File: config.mk
export PLATFORM = asap7
export DESIGN_NAME = muldiv_sequencer
export DESIGN_NICKNAME = d
export VERILOG_FILES = /design/src/rtl/muldiv_pkg.sv /design/src/rtl/muldiv_step.sv /design/src/rtl/muldiv_sequencer.sv
export SDC_FILE = /design/constraint.sdc
export NUM_CORES = 1
export LEC_CHECK = 0
export BUFFER_PORTS_ARGS = -buffer_cell BUFx3_ASAP7_75t_R
export CORE_UTILIZATION = 60
export CORNER = TC
export CTS_CLUSTER_DIAMETER = 25
export DETAILED_ROUTE_END_ITERATION = 6
export GPL_TIMING_DRIVEN = 1
export PLACE_DENSITY = 0.81
export SYNTH_ARGS = -nofsm -noshare
export SYNTH_HDL_FRONTEND = slang
export SYNTH_SLANG_ARGS = --single-unit
export TNS_END_PERCENT = 50
File: constraint.sdc
# times in ps, capacitances in fF
create_clock -name clk -period 1650 [get_ports clk]
set_input_delay 330 -clock clk [delete_from_list [all_inputs] [get_ports clk]]
set_output_delay 330 -clock clk [all_outputs]
set_load 1 [all_outputs]
File: src/rtl/muldiv_pkg.sv
// Shared definitions for the sequential signed multiply/divide unit.
// Optional feature macro: DIV_BY_ZERO_EXC_EN (adds the ERR state).
package muldiv_pkg;

  localparam int unsigned DATA_W         = 32;
  localparam int unsigned ACC_W          = 64;
  localparam int unsigned CNT_W          = 5;
  localparam int unsigned STEP_COUNT_MAX = 31;

  localparam logic OP_MULT = 1'b0;
  localparam logic OP_DIV  = 1'b1;

  typedef enum logic [2:0] {
    ST_IDLE = 3'd0,
    ST_RUN  = 3'd1,
    ST_FIX  = 3'd2,
`ifdef DIV_BY_ZERO_EXC_EN
    ST_ERR  = 3'd4,
`endif
    ST_DONE = 3'd3
  } state_t;

  // Two's-complement magnitude; 0x80000000 maps to itself, read as unsigned.
  function automatic logic [DATA_W-1:0] abs_val(input logic [DATA_W-1:0] x);
    return x[DATA_W-1] ? DATA_W'(~x + DATA_W'(1)) : x;
  endfunction

endpackage

File: src/rtl/muldiv_step.sv
// One radix-2 iteration over the 64-bit accumulator:
// multiply = conditional add of the operand into the upper word, then shift right;
// divide   = restoring shift-left and trial subtract of the divisor.
module muldiv_step
  import muldiv_pkg::*;
(
  input  logic              op,
  input  logic [ACC_W-1:0]  acc,
  input  logic [DATA_W-1:0] operand,
  output logic [ACC_W-1:0]  acc_next_c
);

  logic [DATA_W:0]   sum;
  logic [DATA_W:0]   shifted;
  logic [DATA_W+1:0] diff;

  // Arithmetic for both operations; op selects which result is kept.
  always_comb begin
    sum        = {1'b0, acc[ACC_W-1:DATA_W]} + (acc[0] ? {1'b0, operand} : '0);
    shifted    = acc[ACC_W-1:DATA_W-1];
    diff       = {1'b0, shifted} - {2'b00, operand};
    acc_next_c = acc;
    if (op == OP_MULT) begin
      acc_next_c = {sum, acc[DATA_W-1:1]};
    end else if (!diff[DATA_W+1]) begin
      acc_next_c = {diff[DATA_W-1:0], acc[DATA_W-2:0], 1'b1};
    end else begin
      acc_next_c = {shifted[DATA_W-1:0], acc[DATA_W-2:0], 1'b0};
    end
  end

endmodule

File: src/rtl/muldiv_sequencer.sv
// Sequential 32x32 signed multiply / 32/32 signed divide, 34 cycles per op.
// Operates on magnitudes, then applies sign correction in a single FIX cycle.
// Optional feature macro: DIV_BY_ZERO_EXC_EN (early divide-by-zero exit via ERR).
module muldiv_sequencer
  import muldiv_pkg::*;
(
  input  logic              clk,
  input  logic              reset_n,
  input  logic              start,
  input  logic              op,
  input  logic [DATA_W-1:0] a,
  input  logic [DATA_W-1:0] b,
  output logic              busy,
  output logic              done,
  output logic [DATA_W-1:0] hi,
  output logic [DATA_W-1:0] lo,
  output logic              divZero
);

  state_t            state;
  logic [CNT_W-1:0]  cnt;
  logic              op_q;
  logic              sign_a;
  logic              sign_b;
  logic [DATA_W-1:0] operand_q;
  logic [ACC_W-1:0]  acc;
  logic [ACC_W-1:0]  acc_step_c;
  logic [ACC_W-1:0]  fixed_c;
  logic [DATA_W-1:0] mag_a_c;
  logic [DATA_W-1:0] mag_b_c;

`ifdef DIV_BY_ZERO_EXC_EN
  logic div_zero_q;
  assign divZero = div_zero_q;
`else
  assign divZero = 1'b0;
`endif

  assign mag_a_c = abs_val(a);
  assign mag_b_c = abs_val(b);

  muldiv_step u_step (
    .op         (op_q),
    .acc        (acc),
    .operand    (operand_q),
    .acc_next_c (acc_step_c)
  );

  // Sign correction of the magnitude result held in acc.
  always_comb begin
    fixed_c = acc;
    if (op_q == OP_MULT) begin
      if (sign_a ^ sign_b) fixed_c = ACC_W'(~acc + ACC_W'(1));
    end else begin
      if (sign_a)          fixed_c[ACC_W-1:DATA_W] = DATA_W'(~acc[ACC_W-1:DATA_W] + DATA_W'(1));
      if (sign_a ^ sign_b) fixed_c[DATA_W-1:0]     = DATA_W'(~acc[DATA_W-1:0] + DATA_W'(1));
    end
  end

  // Control FSM, step counter, operand capture and registered outputs.
  always_ff @(posedge clk or negedge reset_n) begin
    if (!reset_n) begin
      state     <= ST_IDLE;
      cnt       <= '0;
      op_q      <= OP_MULT;
      sign_a    <= 1'b0;
      sign_b    <= 1'b0;
      operand_q <= '0;
      acc       <= '0;
      busy      <= 1'b0;
      done      <= 1'b0;
      hi        <= '0;
      lo        <= '0;
`ifdef DIV_BY_ZERO_EXC_EN
      div_zero_q <= 1'b0;
`endif
    end else begin
      done <= 1'b0;
`ifdef DIV_BY_ZERO_EXC_EN
      div_zero_q <= 1'b0;
`endif
      case (state)
        ST_IDLE: begin
          if (start) begin
            busy <= 1'b1;
`ifdef DIV_BY_ZERO_EXC_EN
            if (op == OP_DIV && b == '0) begin
              state <= ST_ERR;
            end else begin
              state <= ST_RUN;
            end
`else
            state <= ST_RUN;
`endif
            op_q      <= op;
            sign_a    <= a[DATA_W-1];
            sign_b    <= b[DATA_W-1];
            cnt       <= CNT_W'(STEP_COUNT_MAX);
            operand_q <= (op == OP_MULT) ? mag_a_c : mag_b_c;
            acc       <= {{DATA_W{1'b0}}, (op == OP_MULT) ? mag_b_c : mag_a_c};
          end
        end
        ST_RUN: begin
          acc <= acc_step_c;
          if (cnt == '0) begin
            state <= ST_FIX;
          end else begin
            cnt <= cnt - CNT_W'(1);
          end
        end
        ST_FIX: begin
          acc   <= fixed_c;
          state <= ST_DONE;
        end
        ST_DONE: begin
          hi    <= acc[ACC_W-1:DATA_W];
          lo    <= acc[DATA_W-1:0];
          done  <= 1'b1;
          busy  <= 1'b0;
          state <= ST_IDLE;
        end
`ifdef DIV_BY_ZERO_EXC_EN
        ST_ERR: begin
          done       <= 1'b1;
          div_zero_q <= 1'b1;
          busy       <= 1'b0;
          state      <= ST_IDLE;
        end
`endif
        default: begin
          busy  <= 1'b0;
          state <= ST_IDLE;
        end
      endcase
    end
  end

endmodule

Word level (Yosys, flattened, before mapping)
Cells that the tools add are included.

Bits in registers: 173. Output and inout port bits: 67. Logic and storage cells: 69.

Add/subtract/negate cells: 8. Equality and inequality tests: 9. Muxes and demuxes: 22. Bitwise gates (word level): 7. Reductions and logical operators: 11.

Operator list (count): $mux W64 (5); $mux W32 (7); $pmux W64 S3 (1); $add A32 B1 Y32 const B (4); $not A32 Y32 (4); $add A64 B1 Y64 const B (1); $not A64 Y64 (1); $sub A33 B32 Y34 (1); $add A32 B33 Y33 (1); $mux W5 (2); $pmux W5 S2 (1); $pmux W3 S3 (1); $ne A2 B2 Y1 const B (4); $eq A3 B2 Y1 const B (2); $mux W3 (2); $ne A3 B3 Y1 const B (2); $reduce_and A2 Y1 (3); $reduce_and A3 Y1 (2); $logic_not A5 Y1 (1); $sub A5 B1 Y5 const B (1); $reduce_and A4 Y1 (1); $eq A3 B1 Y1 const B (1); $logic_not A3 Y1 (1); $reduce_bool A3 Y1 (1); other kinds (6) (7).

Logic depth before layout (Yosys ltp)
Gate-level depths: netlist of run 1.

Depth after elaboration: 6. Depth in mapped cells: 17. Gate-level depth less buffers: 12.

Cells and area by module
A second synthesis of run 1 with hierarchy kept.

Cell total of the unflattened synthesis: 2337. Area, all modules: 286.264 um^2.

Modules (own cells, without submodules): muldiv_sequencer (times used 1, cells an instance 1401, area an instance 185.939 um^2, sequential area each 65.202 um^2); muldiv_step (times used 1, cells an instance 936, area an instance 100.325 um^2, sequential area each 0.000 um^2).

Least setup slack after synthesis of run 1
Ideal clock, no wire load.

Path kind: input port to flip-flop. From: input b[3]. To: register acc[31]. Setup time: 18.8 ps. Data arrival time: 711.5 ps. Path slack: 919.7 ps. Cell stages on the path: 11. Cells stage by stage: OR5x1 > OR5x1 > BUFx3 > OR5x1 > OR3x1 > OR3x1 > OR4x1 > NAND2x1 > OA211x2 > AO221x1 > AO21x2.

Cells in the longest elaborated chain, start to end: 6.

Ends and longest elaborated chain: start, declared (line muldiv_sequencer.sv:12) `input logic [DATA_W-1:0] b,`; $not A32 Y32 (line muldiv_pkg.sv:25) `return x[DATA_W-1] ? DATA_W'(~x + DATA_W'(1)) : x;`; $add A32 B1 Y32 (line muldiv_pkg.sv:25); $mux W32 (line muldiv_pkg.sv:25); $mux W32 (line muldiv_sequencer.sv:100) `acc <= {{DATA_W{1'b0}}, (op == OP_MULT) ? mag_b_c : mag_a_c};`; $mux W64 (line muldiv_sequencer.sv:84) `if (start) begin`; $pmux W64 S3 (line muldiv_sequencer.sv:82) `case (state)`; end signal, assigned (line muldiv_sequencer.sv:100); end signal, assigned (line muldiv_sequencer.sv:104) `acc <= acc_step_c;`; end signal, assigned (line muldiv_sequencer.sv:112) `acc <= fixed_c;`; end, declared (line muldiv_sequencer.sv:26) `logic [ACC_W-1:0] acc;`.

Every way passes these cells. The select of a mux whose other input is x is not followed. A chain may end at the register's enable or synchronous reset.

Final worst setup path of run 1
Same ends and word-level chain as after synthesis.

==> results of run 1 <==
-- how the worst max path moves through the flow --
stage,start,endpoint,cells after the start
after floorplan,b[3],acc[31],11
after global placement,b[3],acc[31],11
after detailed placement,b[3],acc[31],11
after CTS,b[3],acc[31],11
after global routing,b[3],acc[31],11
final,b[3],acc[31],11
-- power groups by stage --
stage	clock [W]	sequential, W	combinational (W)
2_1_floorplan	0	0.000255	0.00112
3_3_place_gp	0	0.000358	0.00113
3_5_place_dp	0	0.000360	0.00114
4_1_cts	0.000145	0.000357	0.00115
5_1_grt	0.000149	0.000366	0.00120
6_report	0.000144	0.000360	0.00116
-- cell families after synthesis --
logic type	after synthesis	synth area share (%)
xor+xnor	208	12.1
flops	172	23.6
compound gates	714	29.0
simple gates	764	25.4
fa+ha+maj	31	1.53
buf+inv	386	8.27
other cells	2	0.0317
-- synth_stat cells (all sizes together) (22+ instances only) --
library cell	number
AND4	45
AO32	53
BUF	200
XNOR2	164
AND2	145
OR4	24
OR3	79
AND3	85
OA21	166
OAI21	45
INV	186
OR2	50
MAJ	29
AND5	22
XOR2	44
NAND2	207
AOI21	35
AO221	27
DFFASRHQN	172
NOR2	86
OA211	88
AO21	211
-- per-layer routing --
layer	routed length, um	vias to the layer above	share of wire, %
M5	164	6	2.4
M3	3480	1976	51
M2	2220	12300	32
M1	-	8064	-
M4	985	162	14
M7	1	-	0.015
M6	2	2	0.029
-- state kept, by name, indices dropped and copies added, names as in the netlist --
name / cells
acc: 64
hi: 32
lo: 32
operand_q: 32
cnt: 5
state: 2
busy: 1
done: 1
op_q: 1
sign_a: 1
sign_b: 1
-- per-stage QoR --
step	setup slack (ps)	total power (W)	hold slack (ps)	instance area [um^2]
3_3_place_gp	868	0.00149	59.2	286
4_1_cts	951	0.00165	60.0	296
6_report	944	0.00167	59.8	296
3_5_place_dp	867	0.00150	60.4	286
2_1_floorplan	920	0.00137	56.4	283
5_1_grt	943	0.00172	61.3	296
-- cell type report --
cell class | instances | area share [%]
repair buffers | 148 | 4.45
flip-flops and latches | 172 | 22.1
multi-input cells | 1717 | 63.5
well taps | 158 | 1.56
inverters | 186 | 2.76
clock inverters | 14 | 1.22
tie cells | 173 | 2.56
clock buffers | 18 | 1.86
==> impl_metrics.toml, run 1 <==
[outcome]
outcome = "completed"

[worst_setup_path]
rrSetupSlack_ps = 1022
cp_top_family = "simple AND/OR/NAND/NOR gates"
crit_path_end_kind = "register"
crit_path_top_delay_cell = "OR5x1"
crit_top_cell = "OR5x1"
slowest_delay_ps = 77
critPathLaunchType = "input pin"
critPathRequiredTime_ps = 1713
r2r_start = "acc[0]"
cp_max_fo = 9
worst-path-buf-inv = 1
reg2regPathDepth = 11
r2r-end = "acc[63]"
path_cells = "BUFx3, OR5x1, OR5x1, OR5x1, OR3x1, OR3x1, OR4x1, NAND2x1, OA211x2, AO221x1, AO21x2"
arrival_ps = 768
crit_type = "input pin to register"

[cts]
cts_tree = "built"
clkTransAtPathRegs_ps = 14
clock_sinks = 172
hold_buffers = 0
clk_latency_ps = 92
cts_max_level = 4
post-cts-setup-buffers = 0
ctsResizeCount = 0
cts_made_buffers = 17
cts_buffer_depth = 2
cts_root_buf = "BUFx8"

[routing]
vias = 22500
first_pass_iters = 4
drtIter0Drc = 704
drtAntennaViolNets = 0
drc = 0
wirelength_mm = 6.85
avgViaCountPerCell = 8.69
wl_per_cell_um = 2.65

[logic_synthesis]
async_flop_share_pct = 100
synth.distinct_cells = 45
ys_warn_count = 1
ys.flop_type = "DFFASRHQNx1"
yosysTopAreaCell = "DFFASRHQNx1"
synth.area.top_cells = "DFFASRHQNx1 24%, XNOR2x2 9.5%, AO21x1 6.7%"
avgSynthCellArea_um2 = 0.121
synth_seq_area_share_pct = 23.6
syn_area_um2 = 276
syn_inst = 2277
ys_ff_latch = 172
synth.top_cell.area_share_pct = 23.6

[timing]
maxSlewHeadroom_pct = 6.74
min_period_over_period_pct = 42.8
worstMarginPinSlew_ps = 298
setup_viol = 0
fin_setup_tns_ps = 0
hold_violations = 0
fin_skew_ps = 16.4
fmax_mhz = 1420
fin_crit_ps = 706
drv_slew = 0
rsz0062_at_grt = "no"

[placement]
hpwlAfterDp_mm = 5.11
place_congestion = 0.618
io_buffers = 133
dp_cells = 2554

[power_and_ir_drop]
seq_power_share_pct = 21.6
p_clk_share_pct = 8.6
p_comb_share_pct = 69.7
leakagePower_nw = 214
p_int_w = 0.000914
switching_share_pct = 45.1
vdd_ir_drop_max_mv = 2.60
switchingPower_w = 0.000751
power.density_mw_per_mm2 = 5640

[final_layout]
drive_above_1_share_pct = 37.1
final_common_cell = "AO21x1"
fin_util_pct = 64.8
fin_nets = 2485
fillCellCount = 2407
most-common-layout-cells = "210 x AO21x1, 207 x NAND2x1, 185 x INVx1"
multi_input_area_um2 = 188
num_antenna_cells = 0
instances_no_fill = 2586
seqCellArea_um2 = 65.2
synthToLayoutAreaGrowth_pct = 7.13

[global_routing]
use_m3_pct = 31.1
m4_usage_pct = 4.01
grt_max_degree = 110
busiest_layer = "M2"
m2_usage_pct = 33.4
grt_pass1_wl_mm = 10.5
overflow = 0
grt_pass1_vias = 19600
track_usage_pct = 14.7

[min_path]
min_path_type = "register to register"
hold_end = "busy"
min_from = "busy"
whs_path_depth = 1

[die]
dieArea_um2 = 549
top_level_ports = 135
row_count = 79
die_x_um = 23.4
start_util_pct = 60.5
fp.dieH_um = 23.4
core_area_um2 = 456

[job]
drv_cap = 0
Power figures use the tool's default switching activity.
==> inputs of run 2 (changes only) <==
- ABC_AREA: default -> 1
- clock period: 1650 -> 735 ps (I/O delays scaled with it)
==> run 2 against run 1 <==
- via count rose by 4.3%
- largest power group unchanged
- core utilization rose by 1.1 points
- combinational power grew to 2.6 times the previous value
- global-route usage grew 0.64 points
- critical endpoint is now acc[38]
- the flow now finishes with violations (slew limit)
==> impl_metrics.toml, run 2 <==
[outcome]
outcome = "finished, violations left"
violations = "slew limit"

[logic_synthesis]
async_flop_share_pct = 100
synth.top_cell.area_share_pct = 22.1
synth_common_cells = "385 x NOR2x1, 370 x INVx1, 233 x NAND2x1"
avgSynthCellArea_um2 = 0.114
synth_comb_area_leader = "compound AO/OA/AOI/OAI gates"
yosysMostFrequentCell = "NOR2x1"
ys_ff_latch = 172
synth-simple-area-share_pct = 29.0
yosysTopAreaCell = "DFFASRHQNx1"
ys_warn_count = 1
synth.distinct_cells = 48
synthAdderAreaFrac_pct = 0.272
ys.flop_type = "DFFASRHQNx1"
syn_inst = 2583
syn_area_um2 = 294
synth_seq_area_share_pct = 22.1
synth_xor_area_share_pct = 8.36
synth_compound_area_share_pct = 30.2
synth.area.top_cells = "DFFASRHQNx1 22%, NOR2x1 11%, OAI21x1 9.0%"

[placement]
dpl_worst_slack_ps = 191
place_congestion = 0.637
hpwlAfterDp_mm = 5.91
io_buffers = 133
place_area_um2 = 309

[cts]
clkTransAtPathRegs_ps = 15
cts_buffer_depth = 2
ctsResizeCount = 0
cts_max_level = 4
cts_root_buf = "BUFx8"
cts_tree = "built"
clk_latency_ps = 86
hold_buffers = 0
post-cts-setup-buffers = 0
clock_sinks = 172
cts_made_buffers = 17

[power_and_ir_drop]
power.total_w = 0.00406
p_comb_share_pct = 74.3
switchingPower_w = 0.00218
seq_power_share_pct = 17.5
leakagePower_nw = 218
p_clk_share_pct = 8.1
switching_share_pct = 53.7
power.density_mw_per_mm2 = 12800
vdd_ir_drop_max_mv = 6.47
p_int_w = 0.00188

[routing]
wirelength_mm = 7.44
drt-m2-wl_mm = 2.42
drtAntennaViolNets = 0
first_pass_iters = 4
avgViaCountPerCell = 7.88
drtIter0Drc = 541
vias = 23400
wl_per_cell_um = 2.50
routed-wl-m4_mm = 1.16
route.m3.wl_mm = 3.70
drc = 0

[timing]
min_period_over_period_pct = 75.8
whs_ps = 55.4
maxSlewHeadroom_pct = -8.49
worstMarginPinSlew_ps = 347
fin_skew_ps = 9.57
rsz0062_at_grt = "no"
drv_slew = 44
fmax_mhz = 1790
worst_slack_ps = 178
setup_viol = 0
fin_crit_ps = 557
fin_setup_tns_ps = 0
hold_violations = 0

[global_routing]
grt_pass1_wl_mm = 11.4
grt_max_degree = 108
track_usage_pct = 15.4
overflow = 0
grt_pass1_vias = 21000

[worst_setup_path]
crit_type = "register to register"
critPathRequiredTime_ps = 794
arrival_ps = 616
critPathLaunchType = "register"
crit_path_end_kind = "register"
cp_max_fo = 27

[final_layout]
num_antenna_cells = 0
fin_nets = 2871
final_common_cell = "NOR2x1"
stdcell_area_um2 = 318
largest-register = "acc"
most-common-layout-cells = "385 x NOR2x1, 369 x INVx1, 233 x NAND2x1"
largest_register_ffs = 64
drive_above_1_share_pct = 21.5
synthToLayoutAreaGrowth_pct = 8.13

[min_path]
min_path_type = "register to register"

[job]
drv_cap = 0

[die]
dieArea_um2 = 583
row_count = 81
start_util_pct = 61.0
core_area_um2 = 483
fp.dieH_um = 24.2
die_x_um = 24.2
top_level_ports = 135
run 2: final timing paths:
path                          from      end  slack, ps  cells after the start
max                        acc[33]  acc[38]        178                     13
min                         cnt[3]   cnt[3]         55                      1
max reg2reg                acc[33]  acc[38]        178                     13
min reg2reg                 cnt[3]   cnt[3]         55                      1
max in group asynchronous  reset_n  acc[34]        464                      2
min in group asynchronous  reset_n   cnt[3]         67                      1
run 2: kinds of logic (layout without fill, tap and decap cells):
| kind of cell | Yosys count | after routing |
|---|---|---|
| other | 2 | 173 |
| DFF | 172 | 172 |
| AOI/OAI and AO/OA | 808 | 808 |
| adders and majority gates | 5 | 5 |
| xor gates and xnor gates | 153 | 153 |
| and+or+nand+nor | 927 | 927 |
| buffers and inverters | 516 | 576 |
run 2: worst max-delay path: stages (launching register included):
cell and delay, ps:
DFFASRHQNx1 103, INVx4 33, NOR2x1 22, AOI21x1 34
AOI21x1 25, OAI21x1 29, AOI21x1 20, OAI21x1 85
BUFx6f 58, INVx6 33, NAND2x1 21, NAND2x1 12
AO21x1 24, AOI21x1 12
run 2: layout make-up:
type	count	area (um^2)
multi-input cells	1893	200
fillers	2513	165
flip-flops and latches	172	65.2
inverters	394	17.9
repair buffers	150	13.5
tie cells	173	7.57
clock buffers	19	5.72
well taps	162	4.72
clock inverters	13	4.01
run 2: power by group through the flow:
stage	clock [W]	sequential, W	combinational, W
2_1_floorplan	0	0.000611	0.00273
3_3_place_gp	0	0.000704	0.00294
3_5_place_dp	0	0.000711	0.00298
4_1_cts	0.000332	0.000706	0.00299
5_1_grt	0.000342	0.000720	0.00313
6_report	0.000331	0.000712	0.00302
run 2: metal layers:
layer	share of wire [%]	up-vias	global-route usage (%)
M6	0	0	0
M3	50	2038	31.8
M1	-	8626	-
M4	16	145	4.70
M2	32	12600	35.5
M7	0	-	0
M5	2.3	0	2.96
run 2: per-stage QoR:
stage	std cells	utilization [%]
detailed placement	2944	63.9
global route	2976	65.9
finish	2976	65.9
CTS	2976	65.9
global placement	2944	63.9
floorplan	2754	-
==> inputs of run 3 (changes only) <==
- CORE_UTILIZATION: 60 -> 57
- PLACE_DENSITY: 0.81 -> 0.8
- clock period: 735 -> 500 ps (I/O delays scaled with it)
==> run 3 against run 2 <==
- the flow now finishes without violations
- clock-buffer cell count is 1 lower
- non-clock buffer count is 61 higher
- critical path depth stayed put
- final area is 1.5% higher
- flip-flop and latch count stayed put
- clock skew is 0.52 ps higher
- critical path type unchanged
==> impl_metrics.toml, run 3 (synthesis results as in run 2) <==
[outcome]
outcome = "completed"

[cts]
clkTransAtPathRegs_ps = 16
cts_max_level = 4
cts_buffer_depth = 2
cts_made_buffers = 17
cts_root_buf = "BUFx8"
hold_buffers = 0
clk_latency_ps = 87
ctsResizeCount = 0
clock_sinks = 172
post-cts-setup-buffers = 0
cts_tree = "built"

[worst_setup_path]
crit_path_end_kind = "register"
critPathRequiredTime_ps = 560
arrival_ps = 531
reg2regPathDepth = 13
r2r-end = "acc[60]"
cp_max_fo = 26
r2r_start = "acc[0]"
critPathLaunchType = "register"
crit_type = "register to register"
rrSetupSlack_ps = 29

[min_path]
min_path_type = "input pin to asynchronous set/reset pin"

[power_and_ir_drop]
leakagePower_nw = 224
vdd_ir_drop_max_mv = 5.98
p_clk_share_pct = 7.7
seq_power_share_pct = 16.6
p_int_w = 0.00282
switchingPower_w = 0.00322
switching_share_pct = 53.3
power.density_mw_per_mm2 = 18700
p_comb_share_pct = 75.6

[routing]
routed-wl-m4_mm = 1.11
drt-m2-wl_mm = 2.47
wirelength_mm = 7.38
route.m3.wl_mm = 3.64
drtIter0Drc = 445
wl_per_cell_um = 2.43
avgViaCountPerCell = 7.71
drc = 0
first_pass_iters = 4
vias = 23500
drtAntennaViolNets = 0

[placement]
place_congestion = 0.635
dpl_worst_slack_ps = 40.2
io_buffers = 133
hpwlAfterDp_mm = 6.11

[die]
core_area_um2 = 508
start_util_pct = 57.9
top_level_ports = 135
die_x_um = 24.7
dieArea_um2 = 612
row_count = 83
fp.dieH_um = 24.7

[final_layout]
largest_register_ffs = 64
synthToLayoutAreaGrowth_pct = 9.71
fin_nets = 2932
drive_above_1_share_pct = 23.2
largest-register = "acc"
num_antenna_cells = 0
final_common_cell = "NOR2x1"
fillCellCount = 2670
most-common-layout-cells = "385 x NOR2x1, 369 x INVx1, 233 x NAND2x1"

[global_routing]
overflow = 0
grt_max_degree = 74
grt_pass1_vias = 21100
track_usage_pct = 14.6
grt_pass1_wl_mm = 11.4

[timing]
worstMarginPinSlew_ps = 223
worst_slack_ps = 29.5
fin_skew_ps = 10.1
rsz0062_at_grt = "no"
setup_viol = 0
whs_ps = 22.9
fin_crit_ps = 471
maxSlewHeadroom_pct = 30.3
min_period_over_period_pct = 94.1
fin_setup_tns_ps = 0
hold_violations = 0
drv_slew = 0
fmax_mhz = 2130

[job]
drv_cap = 0
run 3: worst max-delay path, stage by stage, from the launching register on:
cell	delay [ps]
DFFASRHQNx1	89
BUFx6f	44
INVx2	42
AND3x1	34
NOR2x1	30
NAND2x1	37
NOR2x1	26
AOI21x1	24
NAND3x1	15
OAI21x1	17
OAI21x1	14
NOR2x1	23
OAI21x1	13
AOI21x1	17
run 3: cell type report:
type	instances	area (um^2)	share of cell area [%]
multi-input cells	1893	200	61.8
flip-flops and latches	172	65.2	20.2
repair buffers	211	19.2	5.94
inverters	394	17.9	5.55
tie cells	173	7.57	2.34
clock buffers	18	5.48	1.70
well taps	166	4.84	1.50
clock inverters	14	3.09	0.957
run 3: metal layers:
layer | vias to the layer above | global-route usage [%] | part of all wire (%)
M1 | 8747 | - | -
M2 | 12700 | 33.7 | 33
M4 | 140 | 4.88 | 15
M3 | 1878 | 29.9 | 49
M7 | - | 0 | 0
M5 | 4 | 2.86 | 2.2
M6 | 0 | 0 | 0.054
run 3: stage by stage:
stage / instance area, um^2 / power (W) / instances / util [%]
detailed placement: 315 / 0.00552 / 3009 / 61.9
global route: 323 / 0.00624 / 3041 / 63.6
CTS: 323 / 0.00599 / 3041 / 63.6
global placement: 315 / 0.00546 / 3009 / 61.9
finish: 323 / 0.00604 / 3041 / 63.6
floorplan: 302 / 0.00491 / 2754 / -
run 3: worst max-delay path by stage:
stage                 from      end  slack [ps]  cells after the start
floorplan           acc[0]  acc[55]          52                     15
global placement    acc[0]  acc[55]          44                     13
detailed placement  acc[0]  acc[55]          40                     13
CTS                 acc[0]  acc[55]          38                     13
global route        acc[0]  acc[55]          19                     13
finish              acc[0]  acc[60]          29                     13
run 3: power groups by stage:
stage               Sequential, W  Clock [W]  Combinational, W
global route              0.00101   0.000485           0.00474
detailed placement        0.00100          0           0.00451
CTS                      0.000996   0.000469           0.00453
finish                    0.00100   0.000467           0.00456
global placement         0.000999          0           0.00446
floorplan                0.000898          0           0.00401
